### config.mk
export PLATFORM = asap7
export DESIGN_NAME = div_fixedpoint_seq
export DESIGN_NICKNAME = d
export VERILOG_FILES = /design/src/rtl/fixedpoint_pkg.sv /design/src/rtl/div_fixedpoint_seq.sv
export SDC_FILE = /design/constraint.sdc
export NUM_CORES = 1
export LEC_CHECK = 0
export BUFFER_PORTS_ARGS = -buffer_cell BUFx2_ASAP7_75t_R
export CAP_MARGIN = 20
export CELL_PAD_IN_SITES_DETAIL_PLACEMENT = 2
export CELL_PAD_IN_SITES_GLOBAL_PLACEMENT = 2
export CORE_MARGIN = 2
export CORE_UTILIZATION = 43
export CORNER = TC
export CTS_CLUSTER_SIZE = 14
export DETAILED_ROUTE_END_ITERATION = 10
export PLACE_DENSITY_LB_ADDON = 0.1
export SLEW_MARGIN = 20
export SYNTH_ARGS = -nofsm -noshare
export SYNTH_HDL_FRONTEND = slang
export SYNTH_SLANG_ARGS = --single-unit
export TNS_END_PERCENT = 5
### constraint.sdc
# times in ps, capacitances in fF
create_clock -name clk -period 780 [get_ports clk]
set_input_delay 117 -clock clk [delete_from_list [all_inputs] [get_ports clk]]
set_output_delay 117 -clock clk [all_outputs]
set_load 1 [all_outputs]
### src/rtl/fixedpoint_pkg.sv
// Shared Q7.8 fixed-point definitions: widths, limits, ALU opcodes, divider
// FSM states and the sign/saturation helpers used by the divider.
package fixedpoint_pkg;

    localparam int DEF_DATA_WIDTH = 16;
    localparam int DEF_FRAC_BITS  = 8;
    localparam int DEF_Q_WIDTH    = DEF_DATA_WIDTH + DEF_FRAC_BITS;

    localparam logic [DEF_DATA_WIDTH-1:0] Q7_8_MAX = 16'h7FFF;
    localparam logic [DEF_DATA_WIDTH-1:0] Q7_8_MIN = 16'h8000;

    typedef logic signed [15:0] q7_8_t;

    typedef enum logic [1:0] {
        ALU_ADD = 2'b00,
        ALU_SUB = 2'b01,
        ALU_MUL = 2'b10,
        ALU_DIV = 2'b11
    } alu_op_t;

    typedef enum logic [1:0] {
        IDLE = 2'd0,
        CALC = 2'd1,
        DONE = 2'd2
    } div_state_t;

    typedef struct packed {
        q7_8_t value;
        logic  ovf;
    } sat_result_t;

    // Two's-complement magnitude; 0x8000 maps to 32768 as an unsigned value.
    function automatic logic [DEF_DATA_WIDTH-1:0] abs_mag(input logic [DEF_DATA_WIDTH-1:0] x);
        return x[DEF_DATA_WIDTH-1] ? (~x + 16'd1) : x;
    endfunction

    // Negative results may reach exactly 32768 (0x8000) without overflow.
    function automatic sat_result_t apply_sign_sat(input logic neg,
                                                   input logic [DEF_Q_WIDTH-1:0] q);
        sat_result_t r;
        r.value = '0;
        r.ovf   = 1'b0;
        if (q == '0) begin
            r.value = '0;
        end else if (neg) begin
            if (q > DEF_Q_WIDTH'(Q7_8_MIN)) begin
                r.value = Q7_8_MIN;
                r.ovf   = 1'b1;
            end else begin
                r.value = ~q[DEF_DATA_WIDTH-1:0] + 16'd1;
            end
        end else if (q > DEF_Q_WIDTH'(Q7_8_MAX)) begin
            r.value = Q7_8_MAX;
            r.ovf   = 1'b1;
        end else begin
            r.value = q[DEF_DATA_WIDTH-1:0];
        end
        return r;
    endfunction

endpackage

### src/rtl/div_fixedpoint_seq.sv
// Sequential signed Q7.8 divider: restoring division on magnitudes, one
// quotient bit per clock, with sign fix-up and saturation on the last step.
module div_fixedpoint_seq
    import fixedpoint_pkg::*;
#(
    parameter int DATA_WIDTH = DEF_DATA_WIDTH,
    parameter int FRAC_BITS  = DEF_FRAC_BITS
) (
    input  logic                  clk,
    input  logic                  rst,
    input  logic                  start,
    input  logic [DATA_WIDTH-1:0] A,
    input  logic [DATA_WIDTH-1:0] B,
    output logic [DATA_WIDTH-1:0] Out,
    output logic                  N,
    output logic                  V,
    output logic                  Z,
    output logic                  busy,
    output logic                  done
);

    localparam int ITER  = DATA_WIDTH + FRAC_BITS;
    localparam int CNT_W = $clog2(ITER);
    localparam logic [CNT_W-1:0] LAST_ITER = CNT_W'(ITER - 1);

    div_state_t            r_state;
    logic                  r_sa;
    logic                  r_sb;
    logic [DATA_WIDTH-1:0] r_absb;
    logic [ITER-1:0]       r_dvd;
    logic [DATA_WIDTH:0]   r_rem;
    logic [CNT_W-1:0]      r_cnt;
    logic [DATA_WIDTH-1:0] r_out;
    logic                  r_n;
    logic                  r_v;
    logic                  r_z;

    logic [DATA_WIDTH:0]   w_rem_shift;
    logic                  w_ge;
    logic [DATA_WIDTH:0]   w_rem_next;
    logic [ITER-1:0]       w_q_final;
    sat_result_t           w_sat;

    // The dividend register doubles as the quotient: bits leave at the top
    // and quotient bits enter at the bottom, so after ITER steps it holds Q.
    always_comb begin
        w_rem_shift = {r_rem[DATA_WIDTH-1:0], r_dvd[ITER-1]};
        w_ge        = r_rem[DATA_WIDTH] | (w_rem_shift >= {1'b0, r_absb});
        w_rem_next  = w_ge ? (w_rem_shift - {1'b0, r_absb}) : w_rem_shift;
        w_q_final   = {r_dvd[ITER-2:0], w_ge};
        w_sat       = apply_sign_sat(r_sa ^ r_sb, w_q_final);
    end

    always_ff @(posedge clk) begin
        if (rst) begin
            r_state <= IDLE;
            r_sa    <= 1'b0;
            r_sb    <= 1'b0;
            r_absb  <= '0;
            r_dvd   <= '0;
            r_rem   <= '0;
            r_cnt   <= '0;
            r_out   <= '0;
            r_n     <= 1'b0;
            r_v     <= 1'b0;
            r_z     <= 1'b0;
        end else begin
            case (r_state)
                IDLE: begin
                    if (start) begin
                        r_sa   <= A[DATA_WIDTH-1];
                        r_sb   <= B[DATA_WIDTH-1];
                        r_absb <= abs_mag(B);
                        r_dvd  <= {abs_mag(A), {FRAC_BITS{1'b0}}};
                        r_rem  <= '0;
                        r_cnt  <= '0;
                        if (B == '0) begin
                            r_out   <= A[DATA_WIDTH-1] ? Q7_8_MIN : Q7_8_MAX;
                            r_n     <= A[DATA_WIDTH-1];
                            r_v     <= 1'b1;
                            r_z     <= 1'b0;
                            r_state <= DONE;
                        end else begin
                            r_state <= CALC;
                        end
                    end
                end
                CALC: begin
                    r_rem <= w_rem_next;
                    r_dvd <= w_q_final;
                    r_cnt <= r_cnt + 1'b1;
                    if (r_cnt == LAST_ITER) begin
                        r_out   <= w_sat.value;
                        r_n     <= w_sat.value[DATA_WIDTH-1];
                        r_v     <= w_sat.ovf;
                        r_z     <= (w_sat.value == '0);
                        r_state <= DONE;
                    end
                end
                DONE: begin
                    r_state <= IDLE;
                end
                default: begin
                    r_state <= IDLE;
                end
            endcase
        end
    end

    assign Out  = r_out;
    assign N    = r_n;
    assign V    = r_v;
    assign Z    = r_z;
    assign busy = (r_state != IDLE);
    assign done = (r_state == DONE);

endmodule

==> results of run 1 <==
-- cell families (layout without fill, tap and decap cells) --
group,count (synthesis),count (layout)
xor gates and xnor gates,53,53
and+or+nand+nor,259,259
AOI/OAI and AO/OA,221,221
DFF,84,84
adders and majority gates,10,10
buffers and inverters,133,152
-- worst paths after layout --
check	from	endpoint	slack, ps	depth (start not counted)
setup / recovery	r_rem[3]	Z	168	12
hold / removal	V	V	59	1
setup reg to reg	r_rem[3]	Z	168	12
hold reg to reg	V	V	59	1
-- report_power, final --
part | switching, W | total, W | internal, W | leakage [nW]
clock | 0.0000468 | 0.0000812 | 0.0000344 | 2.12
sequential | 0.0000205 | 0.000171 | 0.000150 | 18.7
combinational | 0.000177 | 0.000339 | 0.000162 | 61.8
-- metrics by stage --
step | utilization | cell area [um^2] | worst slack (ps) | instances
floorplan | - | 92.0 | 225 | 760
global placement | 0.458 | 95.1 | 132 | 869
detailed placement | 0.458 | 95.1 | 123 | 869
CTS | 0.466 | 96.8 | 170 | 885
global route | 0.466 | 96.8 | 145 | 885
finish | 0.466 | 96.8 | 168 | 885
-- final cells by class --
class,count,area (um^2),share of cell area
clock inverters,5,0.394,0.00407
multi-input cells,543,59.8,0.618
inverters,77,3.37,0.0348
flip-flops and latches,84,24.5,0.253
repair buffers,59,4.36,0.0450
clock buffers,11,1.33,0.0137
well taps,106,3.09,0.0319
-- synthesized netlist by cell type, drive strengths merged --
cell,number,area [um^2]
DFFHQN,84,24.5
INV,77,3.37
AND2,61,5.34
BUF,56,4.34
OR3,49,4.29
XNOR2,47,7.54
NAND2,46,4.02
OA21,43,4.39
OA211,34,3.97
AND3,31,2.71
AO21,30,2.62
AO221,27,3.94
OAI21,27,3.15
NOR2,25,2.25
OR2,19,1.66
AOI21,18,2.10
AO32,14,1.63
AND4,11,1.12
MAJ,9,1.18
OAI22,9,1.31
AOI221,7,1.43
XOR2,6,0.962
AND5,5,0.583
OR4,5,0.510
OR5,5,0.583
AOI211,4,0.700
AO22,2,0.262
AOI22,2,0.292
OA222,2,0.350
AO211,1,0.233
FA,1,0.204
NAND3,1,0.160
NOR3,1,0.160
OA22,1,0.146
-- sequential cells by signal (all words and copies together) (netlist names) --
signal   count
r_absb      16
r_dvd       24
r_sa         1
Z            1
r_state      2
Out         16
V            1
r_sb         1
r_rem       17
r_cnt        5
-- placed cells by master (no fill, tap or decap), types with 4 or more instances in the layout --
master / instances
OA211x2: 34
AO21x1: 30
NAND2x1: 46
INVx1: 77
OAI21x1: 27
AND4x1: 11
OR2x2: 19
BUFx4: 9
BUFx2: 55
MAJx2: 9
OAI22x1: 9
AO221x1: 27
OR4x1: 5
INVx3: 4
AND2x2: 61
OR3x1: 49
AND5x1: 5
XOR2x2: 6
AOI21x1: 18
OR5x1: 5
NOR2x1: 24
XNOR2x2: 47
BUFx3: 4
AO32x1: 14
AOI211x1: 4
AOI221x1: 7
AND3x1: 31
DFFHQNx1: 84
OA21x2: 43
-- layer usage --
layer	track usage	share of wire	vias up
M3	0.151	0.49	213
M6	0	0	0
M4	0.0145	0.047	34
M1	-	-	2705
M7	0	0	-
M5	0.0176	0.021	0
M2	0.170	0.44	3881
==> results.json, run 1 <==
{
  "status": "completed",
  "seq_area_frac_synth": 0.266,
  "die_h_um": 18.6,
  "first_pass_iters": 4,
  "rows": 53,
  "fmax_mhz": 1630,
  "wire_per_inst_um": 2.37,
  "place.gp.congestion": 0.554,
  "cts_sinks": 84,
  "required_ps": 832,
  "synth_area_per_cell_um2": 0.121,
  "syn-num-nets": 796,
  "worst_pin_slew_ps": 221,
  "finalWirelength_um": 2100,
  "critical_path_class": "register to register",
  "htree_levels": 3,
  "synth-compound-area-share": 0.288,
  "insertion_delay_ps": 67,
  "rsz0062_at_grt": "no",
  "track_usage": 0.0730,
  "fin_skew_ps": 5.44,
  "min_period_ps": 612,
  "period_share": 0.785,
  "cts-root-buf": "BUFx4",
  "p_per_area_nw_per_um2": 6110,
  "ant_nets": 0,
  "hold_class": "register to register",
  "routed-wl-m3_um": 1030,
  "tritoncts": "done",
  "synth_warnings": 1,
  "critPathMaxStageDelay_ps": 88,
  "yosys.area_share.simple": 0.254,
  "setup_violations": 0,
  "cts.path.max_buffers": 2,
  "fin_nets": 810,
  "fill_cells": 1367,
  "cts_resized": 0,
  "fin_hold_ws_ps": 58.8,
  "dieArea_um2": 347,
  "leakagePower_nw": 82.6,
  "antenna_cells": 0,
  "synth_comb_area_leader": "compound AO/OA/AOI/OAI gates",
  "crit_fanout": 15,
  "cts_buffers": 9,
  "holdBufCountCts": 0,
  "synth_fa_ha_area_frac": 0.0151,
  "grt_pass1_wl_um": 3380,
  "hold_viol_final": 0,
  "port_buffers": 55,
  "startpoint_type": "register",
  "grt_max_degree": 40,
  "dr.first_iter.drc_count": 133,
  "cp-end-kind": "register",
  "core-area_um2": 208,
  "ys_ff_latch": 84,
  "grt.overflow.total": 0,
  "cp_top_family": "simple AND/OR/NAND/NOR gates",
  "synth-xor-area-share": 0.0924,
  "power_w": 0.000591,
  "maxCapViolCount": 0,
  "tns_ps": 0,
  "start_util": 0.443,
  "irDropWorstVdd_v": 0.00239,
  "viasPerCell": 7.72,
  "grt_pass1_vias": 6850,
  "cts_setup_buffers": 0,
  "drc": 0,
  "via_count": 6833,
  "arrival_ps": 664,
  "synth_cell_type_count": 37,
  "path_cells": "INVx1 > NAND2x1 > OA211x2 > OR5x1 > OAI22x1 > AOI211x1 > INVx1 > AND3x1 > AOI221x1 > OR4x1 > OR5x1 > OAI21x1",
  "area_delta_synth_final_pct": 5.25,
  "m2_length_um": 926,
  "dp_hpwl_um": 1580,
  "maxSlewViolCount": 0,
  "relSlewSlack": 0.311,
  "syn_inst": 760,
  "crit_slowest_cell": "AOI211x1",
  "drive_above_1_share": 0.384,
  "io_pins": 56,
  "chipWidth_um": 18.6,
  "syn-cell-area_um2": 92.0,
  "wl_m4_um": 99,
  "path_buf_inv": 2,
  "clk_pin_slew_ps": 27
}
Power figures use the tool's default switching activity.
==> run 2: changes to the inputs <==
- CORE_UTILIZATION: 43 -> 40
- clock period: 780 -> 600 ps (I/O delays scaled with it)
==> run 2 against run 1 <==
  * Sequential power is 30% higher
  * Largest cell class unchanged
  * First-iteration DRC count is 13% higher
  * Critical endpoint unchanged
  * Sequential cell count stayed put
  * Highest routed layer unchanged
  * Hold slack better by 0.82 ps
  * Core utilization is 2.7 points lower
==> results.json, run 2 (synthesis gave the netlist of run 1 again) <==
{
  "startpoint_type": "register",
  "ant_nets": 0,
  "via_count": 6877,
  "antenna_cells": 0,
  "hold_class": "register to register",
  "mostFrequentLayoutCells": "DFFHQNx1 (84), INVx1 (77), AND2x2 (61), BUFx2 (55), OR3x1 (49)",
  "htree_levels": 3,
  "tns_ps": 0,
  "rsz0062_at_grt": "no",
  "finalWirelength_um": 2180,
  "dieArea_um2": 367,
  "m2_length_um": 956,
  "rows": 55,
  "dp_cells": 878,
  "dr.first_iter.drc_count": 150,
  "cts_buffers": 9,
  "min_period_ps": 546,
  "hold_viol_final": 0,
  "endpoint": "Z",
  "grt_use_m2": 0.168,
  "worstReg2RegEnd": "Z",
  "die_h_um": 19.2,
  "wire_per_inst_um": 2.44,
  "drive_above_1_share": 0.388,
  "critical_path_class": "register to register",
  "worst_pin_slew_ps": 186,
  "p_per_area_nw_per_um2": 8050,
  "largest-register": "r_dvd",
  "chipWidth_um": 19.2,
  "cts_setup_buffers": 0,
  "port_buffers": 55,
  "grt_pass1_vias": 6872,
  "place.gp.congestion": 0.545,
  "area_delta_synth_final_pct": 6.64,
  "first_pass_iters": 3,
  "fin_nets": 815,
  "cp-end-kind": "register",
  "use_m3": 0.147,
  "irDropWorstVdd_v": 0.00268,
  "start_util": 0.411,
  "maxSlewViolCount": 0,
  "clk_pin_slew_ps": 29,
  "cts_resized": 0,
  "drc": 0,
  "r2r_cells": 13,
  "fill_cells": 1472,
  "rrSetupSlack_ps": 54,
  "grtUsagem4": 0.0148,
  "maxCapViolCount": 0,
  "viasPerCell": 7.69,
  "period_share": 0.910,
  "arrival_ps": 599,
  "grt_max_degree": 39,
  "tritoncts": "done",
  "routed-wl-m3_um": 1070,
  "busiest_layer": "M2",
  "crit_fanout": 9,
  "setup_violations": 0,
  "leakagePower_nw": 83.9,
  "core-area_um2": 224,
  "worstReg2RegStart": "r_rem[3]",
  "cts-root-buf": "BUFx4",
  "crit_start": "r_rem[3]",
  "cts.path.max_buffers": 2,
  "io_pins": 56,
  "track_usage": 0.0720,
  "top_regs": "r_dvd (24), r_rem (17)",
  "cts_sinks": 84,
  "stdcell_count": 894,
  "relSlewSlack": 0.418,
  "dp_hpwl_um": 1620,
  "final_common_cell": "DFFHQNx1",
  "fmax_mhz": 1830,
  "wl_m4_um": 104,
  "fin_skew_ps": 5.24,
  "grt.overflow.total": 0,
  "status": "completed",
  "largest_register_ffs": 24,
  "required_ps": 654,
  "grt_pass1_wl_um": 3500,
  "insertion_delay_ps": 68,
  "holdBufCountCts": 0
}
==> run 2: area by class of cell <==
cell class              count  area, um^2  share of cell area
inverters                  77        3.37              0.0343
clock buffers              10        1.36              0.0138
clock inverters             6        1.04              0.0106
well taps                 110        3.21              0.0327
multi-input cells         543        59.8               0.609
repair buffers             64        4.86              0.0495
flip-flops and latches     84        24.5               0.250
==> run 2: worst min path at each step <==
stage          from  end  slack, ps  depth (start not counted)
3_3_place_gp      V    V         60                          1
2_1_floorplan     V    V         56                          1
5_1_grt           V    V         62                          1
4_1_cts           V    V         60                          1
3_5_place_dp      V    V         60                          1
6_report          V    V         60                          1
==> run 2: per-stage QoR <==
stage / instance area, um^2 / total power, W / worst slack (ps) / util / hold slack (ps)
6_report: 98.1 / 0.000790 / 54.2 / 0.439 / 59.6
5_1_grt: 98.1 / 0.000822 / 29.7 / 0.439 / 62.1
4_1_cts: 98.1 / 0.000794 / 54.1 / 0.439 / 60.0
3_5_place_dp: 95.7 / 0.000679 / 19.2 / 0.428 / 59.5
3_3_place_gp: 95.7 / 0.000671 / 26.5 / 0.428 / 59.7
2_1_floorplan: 92.0 / 0.000624 / 71.9 / - / 56.5
==> run 2: routing by layer <==
metal,share of wire,up-vias
M1,-,2715
M4,0.048,33
M7,0,-
M6,0,0
M3,0.49,176
M5,0.021,0
M2,0.44,3953
==> run 2: power breakdown <==
group	internal, W	total [W]	switching, W
Clock	0.0000502	0.000119	0.0000689
Combinational	0.000217	0.000448	0.000232
Sequential	0.000195	0.000222	0.0000266
Total	0.000462	0.000790	0.000327
==> run 2: worst max-delay path, cell delays in order (launching register included) <==
cell      delay, ps
DFFHQNx1         75
INVx1            32
NAND2x1          22
OA211x2          42
OR5x1            56
OAI22x1          30
AOI211x1         57
BUFx3            48
AND4x1           25
AND2x2           21
XOR2x2           26
AO21x1           27
OR5x1            52
OAI21x1          15
==> run 3: changes to the inputs <==
- ABC_AREA: default -> 1
- CORE_UTILIZATION: 40 -> 39
==> run 3 against run 2 <==
  * Sequential power is 7% higher
  * Sequential cell count stayed put
  * Total power is 43% higher
  * Largest power group unchanged
  * Combinational power is 67% higher
==> results.json, run 3 <==
{
  "layout_setup_ws_ps": 117,
  "first_pass_iters": 3,
  "rrSetupSlack_ps": 117,
  "cts_sinks": 84,
  "maxSlewViolCount": 0,
  "insertion_delay_ps": 67,
  "tns_ps": 0,
  "period_share": 0.805,
  "finalWirelength_um": 2190,
  "tritoncts": "done",
  "cp-end-kind": "register",
  "grt_pass1_vias": 7006,
  "core-area_um2": 239,
  "syn-num-nets": 854,
  "synthArstFlopShare": 0,
  "yosys.area.top_type": "DFFHQNx1",
  "mostFrequentLayoutCells": "INVx1 (119), AO21x1 (91), NAND2x1 (86), DFFHQNx1 (84)",
  "clk_pin_slew_ps": 28,
  "pre_cts_ws_ps": 89.3,
  "synth_warnings": 1,
  "cts_setup_buffers": 0,
  "synthDominantCellAreaShare": 0.258,
  "synth_cell_type_count": 34,
  "rsz0062_at_grt": "no",
  "via_count": 6720,
  "grt_pass1_wl_um": 3510,
  "crit_start": "r_rem[14]",
  "leakagePower_nw": 86.3,
  "worstReg2RegEnd": "Z",
  "chipWidth_um": 19.6,
  "setup_violations": 0,
  "p_per_area_nw_per_um2": 11000,
  "antenna_cells": 0,
  "ys_top_cells_by_area": "DFFHQNx1 (26%), AO21x1 (8.4%), AOI21x1 (8.4%), NAND2x1 (7.9%), XOR2x2 (7.6%)",
  "largest_register_ffs": 24,
  "cts.path.max_buffers": 2,
  "arrival_ps": 533,
  "drive_above_1_share": 0.280,
  "wire_per_inst_um": 2.25,
  "syn-cell-area_um2": 94.9,
  "final_common_cell": "INVx1",
  "io_pins": 56,
  "min_period_ps": 483,
  "relSlewSlack": 0.522,
  "fin_skew_ps": 5.26,
  "status": "completed",
  "yosysMostFrequentCell": "INVx1",
  "fin_nets": 893,
  "power_w": 0.00113,
  "final-seq-area_um2": 24.5,
  "htree_levels": 3,
  "fill_cells": 1591,
  "m2_length_um": 837,
  "worstReg2RegStart": "r_rem[14]",
  "drc": 0,
  "startpoint_type": "register",
  "irDropWorstVdd_v": 0.00362,
  "ant_nets": 0,
  "synthTopCellsByCount": "INVx1 (120), AO21x1 (91), NAND2x1 (86), DFFHQNx1 (84)",
  "viasPerCell": 6.89,
  "utilization": 0.431,
  "r2r_cells": 17,
  "maxCapViolCount": 0,
  "endpoint": "Z",
  "die_h_um": 19.6,
  "wl_m4_um": 97,
  "crit_fanout": 8,
  "place.gp.congestion": 0.559,
  "grt_max_degree": 47,
  "largest-register": "r_dvd",
  "dieArea_um2": 384,
  "track_usage": 0.0693,
  "area_delta_synth_final_pct": 8.31,
  "holdBufCountCts": 0,
  "multi_input_area_um2": 62.2,
  "fmax_mhz": 2070,
  "ys_ff_latch": 84,
  "routed-wl-m3_um": 1210,
  "seq_area_frac_synth": 0.258,
  "cts-root-buf": "BUFx4",
  "grt.overflow.total": 0,
  "top_regs": "r_dvd (24), r_rem (17)",
  "cts_buffers": 9,
  "dp_hpwl_um": 1690,
  "dr.first_iter.drc_count": 117,
  "cts_resized": 0,
  "required_ps": 650,
  "synth_ff_type": "DFFHQNx1",
  "critical_path_class": "register to register",
  "start_util": 0.398,
  "synth_area_per_cell_um2": 0.116,
  "syn_inst": 818,
  "rows": 57,
  "worst_pin_slew_ps": 153,
  "hold_viol_final": 0,
  "hold_class": "input port to register",
  "port_buffers": 55
}
-- run 3: logic make-up after synthesis --
kind of cell / count (synthesis) / synth area share
compound gates: 274 / 0.305
xor+xnor: 71 / 0.120
fa+ha+maj: 1 / 0.00215
buf+inv: 158 / 0.0865
flops: 84 / 0.258
simple gates: 230 / 0.228
-- run 3: how the worst min path moves through the flow --
stage          startpoint  slack, ps   endpoint  cells after the start
2_1_floorplan        r_sa         53       r_sa                      1
6_report             B[3]         53  r_absb[3]                      3
5_1_grt              B[3]         48  r_absb[3]                      3
3_5_place_dp         r_sa         56       r_sa                      1
4_1_cts              B[3]         50  r_absb[3]                      3
3_3_place_gp         r_sa         55       r_sa                      1
-- run 3: per-stage QoR --
step	area (um^2)	hold WS [ps]	instances
after floorplan	94.9	53.3	818
after global placement	100	54.9	960
after detailed placement	100	55.6	960
after CTS	103	49.8	975
after global routing	103	48.3	975
final	103	52.7	975
-- run 3: routing by layer --
layer | GRT usage | vias up | part of all wire
M7 | 0 | - | 0
M6 | 0 | 0 | 0
M5 | 0.0135 | 0 | 0.021
M4 | 0.0179 | 50 | 0.044
M3 | 0.164 | 158 | 0.55
M2 | 0.136 | 3781 | 0.38
M1 | - | 2731 | -
-- run 3: cell type report --
type                       instances  share of cell area
clock buffer                      15              0.0241
timing repair buffer              66              0.0489
sequential                        84               0.238
multi-input combinational        576               0.605
inverter                         120              0.0512
tap                              114              0.0323
-- run 3: power breakdown --
part	switching [W]	internal, W
logic	0.000413	0.000333
registers	0.0000297	0.000207
clock network	0.0000606	0.0000826
-- run 3: worst max-delay path: stages (launching register included) --
cell and delay, ps:
DFFHQNx1 72, XOR2x2 52, NOR2x1 19, NAND2x1 23
INVx1 17, AOI21x1 16, OAI21x1 14, AOI21x1 48
NAND3x2 35, NOR2x1 33, NAND2x1 15, XOR2x2 35
OAI21x1 13, NOR2x1 18, NAND2x1 12, NOR2x1 15
NAND2x1 12, AOI21x1 12
